File: src/rtl/x2050ryarb_if.sv
// Handshake bundle between the ROS/channel requesters and the RY/LX arbiter.
// o_ch_err exists only when X2050_RYARB_CODECHK_EN is defined.
interface x2050ryarb_if;
  logic       i_ros_valid;
  logic [2:0] i_ros_ry;
  logic [2:0] i_ros_lx;
  logic       i_ch_req;
  logic [2:0] i_ch_ry;
  logic [2:0] i_ch_lx;
  logic [1:0] i_ch_len;
  logic [2:0] o_ry;
  logic [2:0] o_lx;
  logic       o_ch_gnt;
  logic       o_ch_beat;
  logic       o_ros_stall;
`ifdef X2050_RYARB_CODECHK_EN
  logic       o_ch_err;
`endif

  modport slave (
    input  i_ros_valid, i_ros_ry, i_ros_lx,
    input  i_ch_req, i_ch_ry, i_ch_lx, i_ch_len,
    output o_ry, o_lx, o_ch_gnt, o_ch_beat, o_ros_stall
`ifdef X2050_RYARB_CODECHK_EN
    , output o_ch_err
`endif
  );

  modport master (
    output i_ros_valid, i_ros_ry, i_ros_lx,
    output i_ch_req, i_ch_ry, i_ch_lx, i_ch_len,
    input  o_ry, o_lx, o_ch_gnt, o_ch_beat, o_ros_stall
`ifdef X2050_RYARB_CODECHK_EN
    , input o_ch_err
`endif
  );
endinterface

File: src/rtl/x2050ryarb.sv
// Right adder input (RY/LX) arbiter: ROS microword vs. channel cycle-steal bursts.
// Optional macro X2050_RYARB_CODECHK_EN refuses channel grants carrying RY codes 6/7.
module x2050ryarb #(
  parameter int STARVE_LIMIT = 8,
  parameter int CNT_W        = 4
) (
  input logic         i_clk,
  input logic         i_reset,
  x2050ryarb_if.slave bus
);

  localparam logic [CNT_W-1:0] LIMIT = CNT_W'(STARVE_LIMIT);

  typedef enum logic {
    IDLE = 1'b0,
    XFER = 1'b1
  } state_t;

  state_t           state, state_n;
  logic [1:0]       beats_left, beats_left_n;
  logic [CNT_W-1:0] starve_cnt, starve_cnt_n;
  logic             fair, fair_n;
  logic [2:0]       lat_ry, lat_ry_n;
  logic [2:0]       lat_lx, lat_lx_n;
  logic [2:0]       ry_q, ry_n;
  logic [2:0]       lx_q, lx_n;
  logic             gnt_q, gnt_n;
  logic             beat_q, beat_n;
  logic             stall_q, stall_n;
  logic             err_q, err_n;
  logic             ch_win;
  logic             ry_illegal;

  // The channel wins only when ROS is idle or has starved it long enough.
  assign ch_win     = bus.i_ch_req && !fair &&
                      (!bus.i_ros_valid || (starve_cnt == LIMIT));
  assign ry_illegal = (bus.i_ch_ry > 3'd5);

  always_ff @(posedge i_clk) begin
    if (!i_reset) begin
      state      <= IDLE;
      beats_left <= '0;
      starve_cnt <= '0;
      fair       <= 1'b0;
      lat_ry     <= '0;
      lat_lx     <= '0;
      ry_q       <= '0;
      lx_q       <= '0;
      gnt_q      <= 1'b0;
      beat_q     <= 1'b0;
      stall_q    <= 1'b0;
      err_q      <= 1'b0;
    end else begin
      state      <= state_n;
      beats_left <= beats_left_n;
      starve_cnt <= starve_cnt_n;
      fair       <= fair_n;
      lat_ry     <= lat_ry_n;
      lat_lx     <= lat_lx_n;
      ry_q       <= ry_n;
      lx_q       <= lx_n;
      gnt_q      <= gnt_n;
      beat_q     <= beat_n;
      stall_q    <= stall_n;
      err_q      <= err_n;
    end
  end

  always_comb begin
    state_n      = state;
    beats_left_n = beats_left;
    starve_cnt_n = starve_cnt;
    fair_n       = fair;
    lat_ry_n     = lat_ry;
    lat_lx_n     = lat_lx;
    ry_n         = '0;
    lx_n         = '0;
    gnt_n        = 1'b0;
    beat_n       = 1'b0;
    stall_n      = 1'b0;
    err_n        = 1'b0;

    case (state)
      IDLE: begin
        fair_n = 1'b0;
        if (ch_win) begin
          starve_cnt_n = '0;
`ifdef X2050_RYARB_CODECHK_EN
          if (ry_illegal) begin
            // Refused grant: flag the error but keep serving ROS this cycle.
            gnt_n = 1'b1;
            err_n = 1'b1;
            if (bus.i_ros_valid) begin
              ry_n = bus.i_ros_ry;
              lx_n = bus.i_ros_lx;
            end
          end else begin
            lat_ry_n = bus.i_ch_ry;
            lat_lx_n = bus.i_ch_lx;
            ry_n     = bus.i_ch_ry;
            lx_n     = bus.i_ch_lx;
            gnt_n    = 1'b1;
            beat_n   = 1'b1;
            stall_n  = bus.i_ros_valid;
            if (bus.i_ch_len != 2'd0) begin
              state_n      = XFER;
              beats_left_n = bus.i_ch_len;
            end else begin
              fair_n = 1'b1;
            end
          end
`else
          // Without code checking, illegal RY codes degrade to the zero source.
          lat_ry_n = ry_illegal ? 3'd0 : bus.i_ch_ry;
          lat_lx_n = bus.i_ch_lx;
          ry_n     = ry_illegal ? 3'd0 : bus.i_ch_ry;
          lx_n     = bus.i_ch_lx;
          gnt_n    = 1'b1;
          beat_n   = 1'b1;
          stall_n  = bus.i_ros_valid;
          if (bus.i_ch_len != 2'd0) begin
            state_n      = XFER;
            beats_left_n = bus.i_ch_len;
          end else begin
            fair_n = 1'b1;
          end
`endif
        end else if (bus.i_ros_valid) begin
          ry_n = bus.i_ros_ry;
          lx_n = bus.i_ros_lx;
          if (bus.i_ch_req && (starve_cnt < LIMIT)) begin
            starve_cnt_n = starve_cnt + CNT_W'(1);
          end
        end
      end

      XFER: begin
        // beats_left counts the beats still owed after the one already on the outputs.
        ry_n         = lat_ry;
        lx_n         = lat_lx;
        beat_n       = 1'b1;
        stall_n      = 1'b1;
        beats_left_n = beats_left - 2'd1;
        if (beats_left == 2'd1) begin
          state_n = IDLE;
          fair_n  = 1'b1;
        end
      end

      default: begin
        state_n = IDLE;
      end
    endcase
  end

  assign bus.o_ry        = ry_q;
  assign bus.o_lx        = lx_q;
  assign bus.o_ch_gnt    = gnt_q;
  assign bus.o_ch_beat   = beat_q;
  assign bus.o_ros_stall = stall_q;
`ifdef X2050_RYARB_CODECHK_EN
  assign bus.o_ch_err    = err_q;
`else
  logic unused_err;
  assign unused_err = err_q;
`endif

endmodule

File: src/flat_wrapper.sv
// flat-port wrapper written by rule: the top's interface ports become plain ports
module x2050ryarb_flat 
#(
  parameter int STARVE_LIMIT = 8,
  parameter int CNT_W        = 4
)
  (i_clk, i_reset, bus_i_ros_valid, bus_i_ros_ry, bus_i_ros_lx, bus_i_ch_req, bus_i_ch_ry, bus_i_ch_lx, bus_i_ch_len, bus_o_ry, bus_o_lx, bus_o_ch_gnt, bus_o_ch_beat, bus_o_ros_stall);
  x2050ryarb_if bus_i ();
  input logic i_clk;
  input logic i_reset;
  input wire logic [$bits(bus_i.i_ros_valid)-1:0] bus_i_ros_valid;
  input wire logic [$bits(bus_i.i_ros_ry)-1:0] bus_i_ros_ry;
  input wire logic [$bits(bus_i.i_ros_lx)-1:0] bus_i_ros_lx;
  input wire logic [$bits(bus_i.i_ch_req)-1:0] bus_i_ch_req;
  input wire logic [$bits(bus_i.i_ch_ry)-1:0] bus_i_ch_ry;
  input wire logic [$bits(bus_i.i_ch_lx)-1:0] bus_i_ch_lx;
  input wire logic [$bits(bus_i.i_ch_len)-1:0] bus_i_ch_len;
  output wire logic [$bits(bus_i.o_ry)-1:0] bus_o_ry;
  output wire logic [$bits(bus_i.o_lx)-1:0] bus_o_lx;
  output wire logic [$bits(bus_i.o_ch_gnt)-1:0] bus_o_ch_gnt;
  output wire logic [$bits(bus_i.o_ch_beat)-1:0] bus_o_ch_beat;
  output wire logic [$bits(bus_i.o_ros_stall)-1:0] bus_o_ros_stall;
  assign bus_i.i_ros_valid = bus_i_ros_valid;
  assign bus_i.i_ros_ry = bus_i_ros_ry;
  assign bus_i.i_ros_lx = bus_i_ros_lx;
  assign bus_i.i_ch_req = bus_i_ch_req;
  assign bus_i.i_ch_ry = bus_i_ch_ry;
  assign bus_i.i_ch_lx = bus_i_ch_lx;
  assign bus_i.i_ch_len = bus_i_ch_len;
  assign bus_o_ry = bus_i.o_ry;
  assign bus_o_lx = bus_i.o_lx;
  assign bus_o_ch_gnt = bus_i.o_ch_gnt;
  assign bus_o_ch_beat = bus_i.o_ch_beat;
  assign bus_o_ros_stall = bus_i.o_ros_stall;
  x2050ryarb #(.STARVE_LIMIT(STARVE_LIMIT), .CNT_W(CNT_W)) u_core (.i_clk(i_clk), .i_reset(i_reset), .bus(bus_i));
endmodule
File: config.mk
export PLATFORM = asap7
export DESIGN_NAME = x2050ryarb_flat
export DESIGN_NICKNAME = d
export VERILOG_FILES = /design/src/rtl/x2050ryarb_if.sv /design/src/rtl/x2050ryarb.sv /design/src/flat_wrapper.sv
export SDC_FILE = /design/constraint.sdc
export NUM_CORES = 1
export LEC_CHECK = 0
export BUFFER_PORTS_ARGS = -buffer_cell BUFx2_ASAP7_75t_R
export CORE_ASPECT_RATIO = 0.9
export CORE_MARGIN = 1.5
export CORE_UTILIZATION = 53
export CORNER = BC
export DETAILED_ROUTE_END_ITERATION = 16
export PLACE_DENSITY = 0.79
export SETUP_SLACK_MARGIN = 15.0
export SYNTH_ARGS = -nofsm -noshare
export SYNTH_HDL_FRONTEND = slang
export SYNTH_SLANG_ARGS = --single-unit
File: constraint.sdc
# times in ps, capacitances in fF
create_clock -name i_clk -period 460 [get_ports i_clk]
set_input_delay 69 -clock i_clk [delete_from_list [all_inputs] [get_ports i_clk]]
set_output_delay 69 -clock i_clk [all_outputs]
set_load 2 [all_outputs]
==> results.md, run 1 <==
- The clock net in this run drives a total of 23 sinks.
- The die is 8.89 um wide.
- Summed over all cells, the static leakage comes to 11.3 nW.
- The number of top-level pins is 27.
- In this run the worst setup path begins at u_core.state.
- The synthesized netlist contains 28 unique library cells.
- The count of hold-fix buffers inserted at cts is 0.
- The arrival time at the worst endpoint is 208 ps.
- After detailed routing, the average wire length per cell comes to 1.57 um.
- At the end of routability-driven placement, the weighted congestion stood at 0.479.
- The share of total power dissipated in sequential elements is 0.521.
- The clock period could shrink to 178 ps.
- In the final layout, the share of cells above drive strength 1 is 0.399.
- After clock tree synthesis, the setup repair step added 0 buffers.
- For the pin with the worst max-slew slack, the measured transition is 68.4 ps.
- The worst setup slack after placement is 260 ps.
- The standard-cell row count is 19.
- In this run the remaining antenna-violating nets after routing total 0.
- The worst register-to-register path begins at u_core.state.
- Counting the fill cells in the layout gives 168.
- Setup repair after global routing left no endpoint under its margin.
- The cell taking the most area after synthesis is DFFHQNx1_ASAP7_75t_R.
- The final cycle utilization of the critical path is 0.386.
- In the global route stage, overall resource usage came out at 0.0520.
- The path category of the worst min-delay check is reg2reg.
- The HPWL after detailed placement is 230 um.
- For this run, the number of standard cells in the final layout without fillers is 191.
- The setup slack on the worst flop-to-flop path is 282 ps.
- The DRC violation count after routing is 0.
- In this run the power density over the cells is 8250 mW/mm^2.
- The number of buffers on the longest clock path is 2.
- The post-cts sizing count is 0.
- The highest clock rate is 5630 MHz.
- In the final design database the tool counted 172 nets.
- The most frequent standard cell in the layout excluding fill and tap cells is BUFx2_ASAP7_75t_R.
- The share of synthesized area in the top cell type comes to 0.405.
- TritonCTS created 3 clock buffers.
- Measured in cells, the most critical reg-to-reg path has a length of 4.
- The max-slew violation count came to 0.
- Entering global routing, the biggest net connects 23 pins.
- The kind of critical path is reg2reg.
- The worst-case IR drop observed on VDD is 3830 uV.
- In this run the standard cell core region covers 29.9 sq um.
- The smallest setup slack after layout is 282 ps.
- Internal power comes to 0.119 mW.
- The die outline area is 73.8 sq um.
- The worst setup path is captured at a flop.
- Across the run, the number of max-cap violations was 0.
- The starting utilization of the core area is 0.554.
- The first-pass GRT wire length is 503 um.
- The clock tree from TritonCTS is built.
- The clock network latency to the later pin of the worst-skew pair is 35 ps.
- The root cell of the clock tree is BUFx2_ASAP7_75t_R.
- The flow ran to the end, and the final reports show no timing, DRC or antenna violations.
- After synthesis the cells add up to 16.6 sq um.
- The sequential-to-total area share from yosys stat is 0.405.
- The number of design-rule violations left by the first detailed-router iteration is 58.
- CTS built an H-tree with a depth of 1.
- Between clock sinks in the finished design, the worst skew comes to 2.90 ps.
- The clock transition time at the flip-flop clock pins of the worst setup and hold paths is 29 ps.
- Summed over all layers, the global routing overflow is 0.
- Counting every net in the synthesized netlist gives 148.
- Setup violations remaining at the end of the flow were counted as 0.
- The number of warnings printed during yosys synthesis is 1.
- The synthesized flop and latch total is 23.
- The hold path endpoint is u_core.lat_ry[2].
- The share of total power dissipated in the clock network is 0.292.
- The instance count along the most critical hold path is 2.
- The cell count after synthesis is 130.
- Of all nets on the critical path, the largest fanout is 14.
- The die span in y is 8.30 um.
- The number of iterations in the first detailed-routing pass is 3.
- The startpoint identified for the worst hold timing path is u_core.lat_ry[2].
- In this run the critical register-to-register path is captured at u_core.bus.o_ry[0].
- The number of vias per cell after detailed routing is 6.27.
- The total count of hold-check failures in the final report is 0.
- The synthesized area per cell is 0.127 sq um.
- The switching fraction of total power is 0.254.
- The via count of the first global-routing pass is 1180.
- From synthesis to final layout, the design area changed by 17.1%.
- Of the total power, combinational logic draws 0.187.
- The total wire length after detailed routing is 299 um.
- Ranked by total cell area, the synthesized netlist is headed by DFFHQNx1_ASAP7_75t_R (40%), OA21x2_ASAP7_75t_R (7.4%), INVx1_ASAP7_75t_R (6.3%).
- At the worst endpoint, the required time is 491 ps.
- In this run the power spent charging and discharging nets is 0.0407 mW.
- Summed over all failing endpoints, the final setup total negative slack is 0 ps.
- The worst setup path is launched from a flop.
- Across all layers, the routed design uses 1197 vias.
- The count of port buffers added during placement is 26.
- The number of antenna diodes in the final layout is 0.
- The top cell types in the final layout, fill and taps aside, are BUFx2_ASAP7_75t_R (29), INVx1_ASAP7_75t_R (24), DFFHQNx1_ASAP7_75t_R (23).
- Headroom to the max-slew limit came out at 0.786.
- Once placement completed, the tool counted placed cells totaling 187.
-- routing by layer --
layer	track usage	part of all wire	routed length (um)	up-vias
M1	-	-	-	498
M2	0.113	0.40	119	617
M3	0.0994	0.45	136	64
M4	0.0179	0.080	24	18
M5	0.0249	0.067	20	0
M6	0	0	0	0
M7	0	0	0	-
-- synthesized netlist by cell type --
cell type	number
NAND2x1_ASAP7_75t_R	5
OA31x2_ASAP7_75t_R	1
AND5x1_ASAP7_75t_R	1
OAI21x1_ASAP7_75t_R	1
OR3x1_ASAP7_75t_R	2
AO221x1_ASAP7_75t_R	1
AO32x1_ASAP7_75t_R	6
AND3x1_ASAP7_75t_R	9
BUFx6f_ASAP7_75t_R	1
BUFx3_ASAP7_75t_R	3
OR5x1_ASAP7_75t_R	1
AO21x2_ASAP7_75t_R	1
AO31x2_ASAP7_75t_R	1
OA211x2_ASAP7_75t_R	6
AND2x2_ASAP7_75t_R	6
XNOR2x2_ASAP7_75t_R	2
AO22x1_ASAP7_75t_R	1
DFFHQNx1_ASAP7_75t_R	23
NOR2x1_ASAP7_75t_R	2
AOI21x1_ASAP7_75t_R	4
AO21x1_ASAP7_75t_R	5
AOI211x1_ASAP7_75t_R	2
AND4x1_ASAP7_75t_R	5
OR2x2_ASAP7_75t_R	1
OA21x2_ASAP7_75t_R	12
INVx1_ASAP7_75t_R	24
BUFx2_ASAP7_75t_R	3
AND3x2_ASAP7_75t_R	1
-- worst max-delay path: stages (launching register included) --
cell and delay, ps:
DFFHQNx1_ASAP7_75t_R 65, AND3x2_ASAP7_75t_R 45, OA211x2_ASAP7_75t_R 25, AO32x1_ASAP7_75t_R 19
OA21x2_ASAP7_75t_R 16
-- state kept, by name, summed over array words and instances (netlist names) --
name / cells
u_core.beats_left: 2
u_core.bus.o_ch_gnt: 1
u_core.lat_ry: 3
u_core.bus.o_ry: 3
u_core.state: 1
u_core.bus.o_ch_beat: 1
u_core.starve_cnt: 4
u_core.fair: 1
u_core.bus.o_ros_stall: 1
u_core.bus.o_lx: 3
u_core.lat_lx: 3
-- kinds of logic (layout without fill, tap and decap cells) --
logic type,Yosys count,in the layout,synth area share
AND/OR/NAND/NOR,33,33,0.183
flip-flops,23,23,0.405
XOR/XNOR,2,2,0.0194
buffers and inverters,31,54,0.101
AO/OA/AOI/OAI,41,41,0.291
-- power by group through the flow --
stage	Combinational, mW	Clock, mW	Sequential, mW
finish	0.0299	0.0468	0.0834
global route	0.0313	0.0494	0.0837
CTS	0.0300	0.0472	0.0834
detailed placement	0.0299	0	0.0864
global placement	0.0297	0	0.0863
floorplan	0.0246	0	0.0855
-- cell type report --
cell class,instances,area [sq um],share of cell area
multi-input cells,76,8.18,0.422
clock buffers,4,0.452,0.0233
flip-flops and latches,23,6.71,0.346
well taps,38,1.11,0.0571
repair buffers,26,1.90,0.0977
inverters,24,1.05,0.0541
-- worst max path at each step --
stage | slack [ps] | cells after the start | end
detailed placement | 260 | 5 | u_core.starve_cnt[2]
finish | 282 | 4 | u_core.bus.o_ry[0]
CTS | 284 | 4 | u_core.bus.o_ry[0]
global placement | 262 | 5 | u_core.beats_left[1]
floorplan | 289 | 5 | u_core.beats_left[1]
global route | 278 | 4 | u_core.lat_lx[1]
-- through the flow --
step | total power [mW] | util | hold WS (ps) | cell area (sq um)
finish | 0.160 | 0.648 | 47.7 | 19.4
global route | 0.164 | 0.648 | 49.8 | 19.4
CTS | 0.161 | 0.648 | 47.6 | 19.4
detailed placement | 0.116 | 0.633 | 46.2 | 18.9
global placement | 0.116 | 0.633 | 45.1 | 18.9
floorplan | 0.110 | - | 44.2 | 16.6
Note: power is estimated with default switching activity, not from simulation.
==> inputs of run 2 (changes only) <==
- ABC_AREA: default -> 1
- CORE_UTILIZATION: 53 -> 50
- PLACE_DENSITY: 0.79 -> 0.77
- clock period: 460 -> 160 ps (I/O delays scaled with it)
==> results.md, run 2 <==
- The region available for standard cell placement spans 36.4 sq um.
- The area used by multi-input combinational logic is 10.8 sq um.
- The worst register-to-register path ends at u_core.bus.o_ry[2].
- The worst max-slew margin expressed relative to the limit is 0.878.
- Setup violations remaining at the end of the flow were counted as 0.
- For this run, the detailed router's first-pass iteration total came to 2.
- Summed over all layers, the routed wires come to 317 um.
- For this run, the number of Yosys warnings is 1.
- After detailed placement, the design holds a cell count of 221.
- The final cycle utilization of the critical path is 0.960.
- Sorting the synthesized cells by how often they occur yields AOI21x1_ASAP7_75t_R (25), INVx1_ASAP7_75t_R (24), DFFHQNx1_ASAP7_75t_R (23).
- The top cell types in the final layout, fill and taps aside, are BUFx2_ASAP7_75t_R (30), AOI21x1_ASAP7_75t_R (25), INVx1_ASAP7_75t_R (23), DFFHQNx1_ASAP7_75t_R (23), NOR2x1_ASAP7_75t_R (17).
- Broken down by cell family, the worst path's largest delay share belongs to flip-flops.
- The count of nets left with antenna violations once routing finished came out at 0.
- OpenSTA, run right after detailed placement, puts the worst setup slack at 1.69 ps.
- The path category of the worst min-delay check is in2reg.
- The area growth from synthesis to layout is 29.5%.
- The starting utilization of the core area is 0.515.
- Data on the critical path is required at its endpoint by 185 ps.
- The clock passes through at most 2 buffers.
- Leaving out fill and tap cells, the most frequent cell in the layout is BUFx2_ASAP7_75t_R.
- The share of total power dissipated in sequential elements is 0.493.
- For the pin with the worst max-slew slack, the measured transition is 39.1 ps.
- The share of total power dissipated in the clock network is 0.205.
- Across the run, the number of max-cap violations was 0.
- The run finished with clean final reports.
- VDD sags by at most 5950 uV.
- The aggregate negative setup slack is 0 ps.
- In this run the vertical extent of the chip is 8.81 um.
- During placement, the flow inserted port buffers numbering 26.
- After detailed routing, the number of remaining DRC violations is 0.
- Entering global routing, the biggest net connects 13 pins.
- The smallest clock period supported by the final layout is computed as 154 ps.
- The startpoint identified for the worst hold timing path is bus_i_ch_lx[1].
- The share of power burned in combinational logic is 0.302.
- In this run, CTS created clock tree buffers numbering 3.
- The critical path contains buffers and inverters numbering 2 combined.
- The number of top-level pins is 27.
- DFFHQNx1_ASAP7_75t_R takes more of the synthesized area than any other cell.
- Across all setup checks in the final design, the least slack found is 6.35 ps.
- The root cell of the clock tree is BUFx2_ASAP7_75t_R.
- The synthesized flop and latch total is 23.
- After routing the design area is 24.3 sq um.
- By area the synthesized netlist is led by DFFHQNx1_ASAP7_75t_R (36%), AOI21x1_ASAP7_75t_R (16%), NAND2x1_ASAP7_75t_R (8.9%).
- After detailed routing, the average wire length per cell comes to 1.35 um.
- The most numerous cell in the Yosys netlist is AOI21x1_ASAP7_75t_R.
- The number of design-rule violations left by the first detailed-router iteration is 10.
- The via count of the first global-routing pass is 1259.
- The number of vias per cell after detailed routing is 5.34.
- The combined flip-flop and latch cell area is 6.71 sq um.
- The startpoint of the most critical register-to-register path is u_core.starve_cnt[3].
- The sequential-to-total area share from yosys stat is 0.357.
- The internal portion of total power is 0.330 mW.
- The worst hold slack across all endpoints is 2.85 ps.
- The standard-cell row count is 21.
- The synthesized area per cell is 0.128 sq um.
- The critical path's largest stage delay is 44 ps.
- From left edge to right edge, the die measures 9.46 um.
- The instance count along the most critical hold path is 3.
- The share of synthesized registers carrying an async set or reset is 0.
- The kind of critical path is reg2reg.
- The antenna diode instance count is 0.
- Derived from the worst setup path, the maximum achievable clock frequency is 6510 MHz.
- The clock tree from TritonCTS is built.
- Summing all placed instances gives a cell area of 22.4 sq um.
- Of the cells placed in the final design, the portion with a size suffix greater than 1 is 0.401.
- STA classifies the critical path startpoint as a flop.
- The first global-routing pass estimated 548 um of wire.
- The weighted congestion reported at the end of routability-driven placement is 0.485.
- For the final database, setup skew stands at 3.03 ps.
- After technology mapping, the gate count stands at 147.
- Counting cells, the worst reg-to-reg path comes to 8.
- Counting flops per register, the top entry is u_core.starve_cnt.
- Walking the worst path, the cells encountered are INVx2 -> NAND2x1 -> OAI21x1 -> NAND2x2 -> NOR2x2 -> BUFx6f -> AOI21x1 -> AOI21x1.
- At the worst endpoint, the arrival time is 179 ps.
- The primary flip-flop cell chosen by synthesis mapping is DFFHQNx1_ASAP7_75t_R.
- The total via count in the routed design is 1249.
- The final layout contains 211 nets.
- The kind of end point of the critical path is a flop.
- The cell type of the slowest stage on the worst timing path is DFFHQNx1_ASAP7_75t_R.
- In this run the static leakage power is 15.5 nW.
- The number of standard cells in the layout, taps in and fillers out is 234.
- The max-slew violation count is 0.
- For flop-to-flop paths, the worst setup slack is 6 ps.
- The register with the most flip-flops in the layout has 4 of them.
- After clock tree synthesis, the clock-pin slew on the worst setup and hold paths is 29 ps.
- The highest fanout seen on the critical path is 8.
- The remaining global-route overflow is 0.
- The floorplan step defined a die boundary enclosing 83.3 sq um.
- In this run the number of H-tree levels came out at 1.
- For this run, the share of the core covered by cells in the final layout is 0.667.
- Setup repair after global routing could not meet its margin everywhere.
- The total count of hold-check failures in the final report was 0.
- Across every metal layer, demand over resource in global routing totals 0.0498.
- The clock network latency to the later pin of the worst-skew pair is 35 ps.
- In this run the power density over the cells is 19900 mW/mm^2.
- After synthesis, the netlist uses 20 different library cells.
- Of the total power, the share spent switching nets is 0.318.
- The mapped netlist covers 18.8 sq um.
- The number of nets in the synthesized netlist is 165.
- The switching power summed over all nets is 0.154 mW.
- The clock drives 23 sinks.
- In this design, the critical path's most frequently occurring cell is AOI21x1_ASAP7_75t_R.
- The area share of the leading cell type in the synthesized netlist is 0.357.
- The number of filler instances in the final layout is 185.
- The HPWL after detailed placement is 251 um.
- The hold path endpoint is u_core.bus.o_lx[1].
- The power after layout is 0.484 mW.
[run 2: what timing repair did]
item                                    4_1_cts  5_1_grt
gates cloned                                  0        0
gates resized for setup                       3       10
pin swaps                                    11       15
hold buffers                                  0        0
endpoints found under the setup margin       16       21
setup buffers                                 7        2
[run 2: power by group through the flow]
stage	registers (mW)	logic, mW	clock network, mW
floorplan	0.248	0.0936	0
global placement	0.247	0.125	0
detailed placement	0.247	0.126	0
CTS	0.239	0.138	0.101
global route	0.240	0.153	0.105
finish	0.239	0.146	0.0991
[run 2: logic make-up (layout without fill, tap and decap cells)]
kind of cell           count (synthesis)  in the layout  share of synthesized area
AND/OR/NAND/NOR                       55             55                      0.308
AO/OA/AOI/OAI                         35             35                      0.215
XOR/XNOR                               2              2                     0.0171
buffers and inverters                 32             77                      0.103
flip-flops                            23             23                      0.357
[run 2: metal layers]
layer  GRT usage  routed length, um  vias to the layer above  share of wire
M1             -                  -                      543              -
M2         0.111                129                      642           0.41
M3        0.0974                149                       47           0.47
M4        0.0187                 24                       17          0.076
M5        0.0158                 14                        0          0.044
M6             0                  0                        0              0
M7             0                  0                        -              0
[run 2: worst min-delay path: cells and delay by family]
| kind | cells | cell delay [ps] |
|---|---|---|
| buffers and inverters | 1 | 13 |
| AO/OA/AOI/OAI | 2 | 15 |
[run 2: worst max-delay path by stage]
| stage | from | endpoint | cells past startpoint |
|---|---|---|---|
| global route | u_core.starve_cnt[3] | u_core.bus.o_lx[0] | 8 |
| detailed placement | u_core.starve_cnt[3] | u_core.lat_lx[0] | 7 |
| CTS | u_core.starve_cnt[3] | u_core.beats_left[1] | 8 |
| global placement | u_core.starve_cnt[3] | u_core.lat_lx[0] | 7 |
| finish | u_core.starve_cnt[3] | u_core.bus.o_ry[2] | 8 |
| floorplan | u_core.starve_cnt[0] | u_core.starve_cnt[3] | 5 |
[run 2: cell type report]
cell class	instances	area share
clock buffers	4	0.0120
repair buffers	46	0.167
multi-input cells	92	0.444
flip-flops and latches	23	0.276
well taps	42	0.0504
inverters	27	0.0510
==> inputs of run 3 (changes only) <==
- CELL_PAD_IN_SITES_DETAIL_PLACEMENT: default -> 1
- CELL_PAD_IN_SITES_GLOBAL_PLACEMENT: default -> 2
- CORE_UTILIZATION: 50 -> 32
- PLACE_DENSITY: 0.77 -> default
- PLACE_DENSITY_LB_ADDON: default -> 0.1
- SLEW_MARGIN: default -> 20
==> results.md, run 3 (synthesis gave the netlist of run 2 again) <==
- The register with the most flip-flops in the layout has 4 of them.
- The total area inside the core boundary comes to 56.5 sq um.
- The number of antenna-violating nets in the routed design is 0.
- For this design, the CTS-stage hold fixing added 0 buffers.
- In the global route stage, overall resource usage came out at 0.0424.
- In the layout the commonest cells are BUFx2_ASAP7_75t_R (30), AOI21x1_ASAP7_75t_R (25), INVx1_ASAP7_75t_R (23), DFFHQNx1_ASAP7_75t_R (23).
- The via count of the first global-routing pass was 1347.
- Pin placement for this block handled 27 I/O pins.
- The run finished with clean final reports.
- STA classifies the critical path endpoint as a flop.
- The DRC violation count after routing is 0.
- The gate family responsible for the most delay along the worst path is flip-flops.
- The peak ir drop on the vdd network is 4100 uV.
- For hold timing, the worst endpoint is u_core.beats_left[0].
- In this run the critical register-to-register path is launched from u_core.starve_cnt[3].
- Counting cells, the worst reg-to-reg path comes to 8.
- At the end of the flow, the number of nets in the layout was 210.
- Setup repair after global routing could not meet its margin everywhere.
- The number of cells after detailed placement is 230.
- Together, buffers and inverters on the worst path number 3.
- The largest net degree at the start of global routing is 13.
- The critical path startpoint category is a flop.
- The die outline width is 11.1 um.
- The number of CTS-inserted buffers is 3.
- The weighted congestion reported at the end of routability-driven placement is 0.498.
- The number of iterations in the first detailed-routing pass is 2.
- On the final layout, the worst clock skew is 3.62 ps.
- The clock transition time at the flip-flop clock pins of the worst setup and hold paths is 31 ps.
- The register bank with the most flops is u_core.starve_cnt.
- The max-slew violation count came to 0.
- The area growth from synthesis to layout is 29.1%.
- The aggregate negative setup slack is 0 ps.
- Buffers placed on the I/O ports in this run total 26.
- The total via count in the routed design is 1230.
- The power per standard cell area is 20000 mW/mm^2.
- The number of buffers on the longest clock path is 2.
- Data on the critical path arrives at its endpoint at 179 ps.
- Of the cells placed in the final design, the portion with a size suffix greater than 1 is 0.366.
- In this run the tightest slew margin relative to its limit is 0.898.
- The maximum level of the CTS H-tree is 1.
- The average wire per standard cell is 1.49 um.
- The number of antenna diodes in the final layout is 0.
- In this run the clock root is driven by a BUFx2_ASAP7_75t_R.
- The smallest setup slack after layout is 7.72 ps.
- The total wire length after detailed routing is 363 um.
- The endpoint of the lowest-slack register-to-register path is u_core.lat_ry[2].
- The cell type of the slowest stage on the worst timing path is DFFHQNx1_ASAP7_75t_R.
- Dividing the final minimum period by the clock period gives 0.952.
- The starting utilization of the core area is 0.332.
- The instance count along the most critical hold path is 3.
- The clock network latency to the later pin of the worst-skew pair is 37 ps.
- The initialized floorplan defines 26 standard-cell rows.
- The kind of critical path is reg2reg.
- The signal on the critical path passes through INVx2 -> NAND2x1 -> OAI21x1 -> BUFx3 -> NAND3x2 -> BUFx6f -> NAND2x1 -> AOI21x1.
- The startpoint of the most critical hold path is bus_i_ch_len[0].
- The total count of hold-check failures in the final report is 0.
- The slew at the pin with the worst max-slew slack is 32.6 ps.
- The number of clock sinks seen by CTS is 23.
- In this design, the stage delay of the slowest critical-path cell is 45 ps.
- The highest clock rate is 6570 MHz.
- The clock tree from TritonCTS is built.
- Max-cap violations in this run came to 0.
- OpenSTA, run right after detailed placement, puts the worst setup slack at -0.608 ps.
- The number of design-rule violations left by the first detailed-router iteration is 13.
- The number of standard cells in the layout, taps in and fillers out is 243.
- The final period demand of the worst path is 152 ps.
- The path category of the worst min-delay check is in2reg.
- The highest fanout seen on the critical path is 5.
- STA puts the critical path data required time at 187 ps.
- The die is 10.3 um tall.
- Counting stages on the worst path, the most repeated cell is NAND2x1_ASAP7_75t_R.
- The remaining global-route overflow is 0.
- Using the TritonRoute via totals, the vias-per-cell ratio works out to 5.06.
- Setup violations remaining at the end of the flow were counted as 0.
- For this design the static power due to leakage is 14.9 nW.
- The die covers 114 sq um.
- The first-pass GRT wire length is 625 um.
- The setup slack on the worst flop-to-flop path is 8 ps.
- Detailed placement ended at an HPWL of 292 um.
- The most frequent standard cell in the layout excluding fill and tap cells is BUFx2_ASAP7_75t_R.
-- run 3: cell types whose count changed in the layout (fill, tap and decap cells not counted) --
cell	before	now
BUFx3_ASAP7_75t_R	13	11
NAND2x2_ASAP7_75t_R	10	4
NAND2x1_ASAP7_75t_R	11	17
BUFx6f_ASAP7_75t_R	7	8
-- run 3: how the worst max path moves through the flow --
stage                          from  cells past startpoint              endpoint  slack (ps)
2_1_floorplan  u_core.starve_cnt[0]                      5  u_core.starve_cnt[3]           1
4_1_cts        u_core.starve_cnt[3]                      8      u_core.lat_ry[0]           6
3_5_place_dp   u_core.starve_cnt[3]                      7    u_core.bus.o_ry[2]        -0.6
6_report       u_core.starve_cnt[3]                      8      u_core.lat_ry[2]           8
5_1_grt        u_core.starve_cnt[3]                      8      u_core.lat_ry[2]         0.4
3_3_place_gp   u_core.starve_cnt[3]                      7    u_core.bus.o_ry[2]           2
-- run 3: tightest hold or removal path: stages --
cell and delay, ps:
BUFx2_ASAP7_75t_R 13, AOI21x1_ASAP7_75t_R 8, AOI21x1_ASAP7_75t_R 7
-- run 3: layout make-up --
class / count / area [sq um]
multi-input cells: 92 / 10.4
flip-flops and latches: 23 / 6.71
clock buffers: 4 / 0.292
inverters: 27 / 1.24
fillers: 379 / 32.3
well taps: 52 / 1.52
repair buffers: 45 / 4.02
-- run 3: per-layer routing --
| layer | wire length [um] | share of wire | GRT usage |
|---|---|---|---|
| M2 | 161 | 0.44 | 0.0974 |
| M3 | 165 | 0.45 | 0.0776 |
| M4 | 23 | 0.063 | 0.0172 |
| M5 | 13 | 0.036 | 0.0150 |
| M6 | 0 | 0 | 0 |
| M7 | 0 | 0 | 0 |
-- run 3: through the flow --
stage	util	hold WS [ps]	area (sq um)	total power, mW
global route	0.429	0.636	24.2	0.502
detailed placement	0.402	43.7	22.7	0.375
floorplan	-	23.1	18.9	0.342
global placement	0.402	43.7	22.7	0.375
CTS	0.428	1.53	24.2	0.488
finish	0.429	1.67	24.2	0.484
-- run 3: where the power goes --
part / total (mW) / switching [mW] / internal, mW
Clock: 0.103 / 0.0689 / 0.0337
Combinational: 0.142 / 0.0796 / 0.0629
Sequential: 0.239 / 0.00632 / 0.232
-- run 3: repair_timing --
action / CTS / global route
gates cloned: 2 / 0
endpoints found under the setup margin: 16 / 22
pin swaps: 10 / 5
gates resized for setup: 7 / 1
setup buffers: 7 / 0
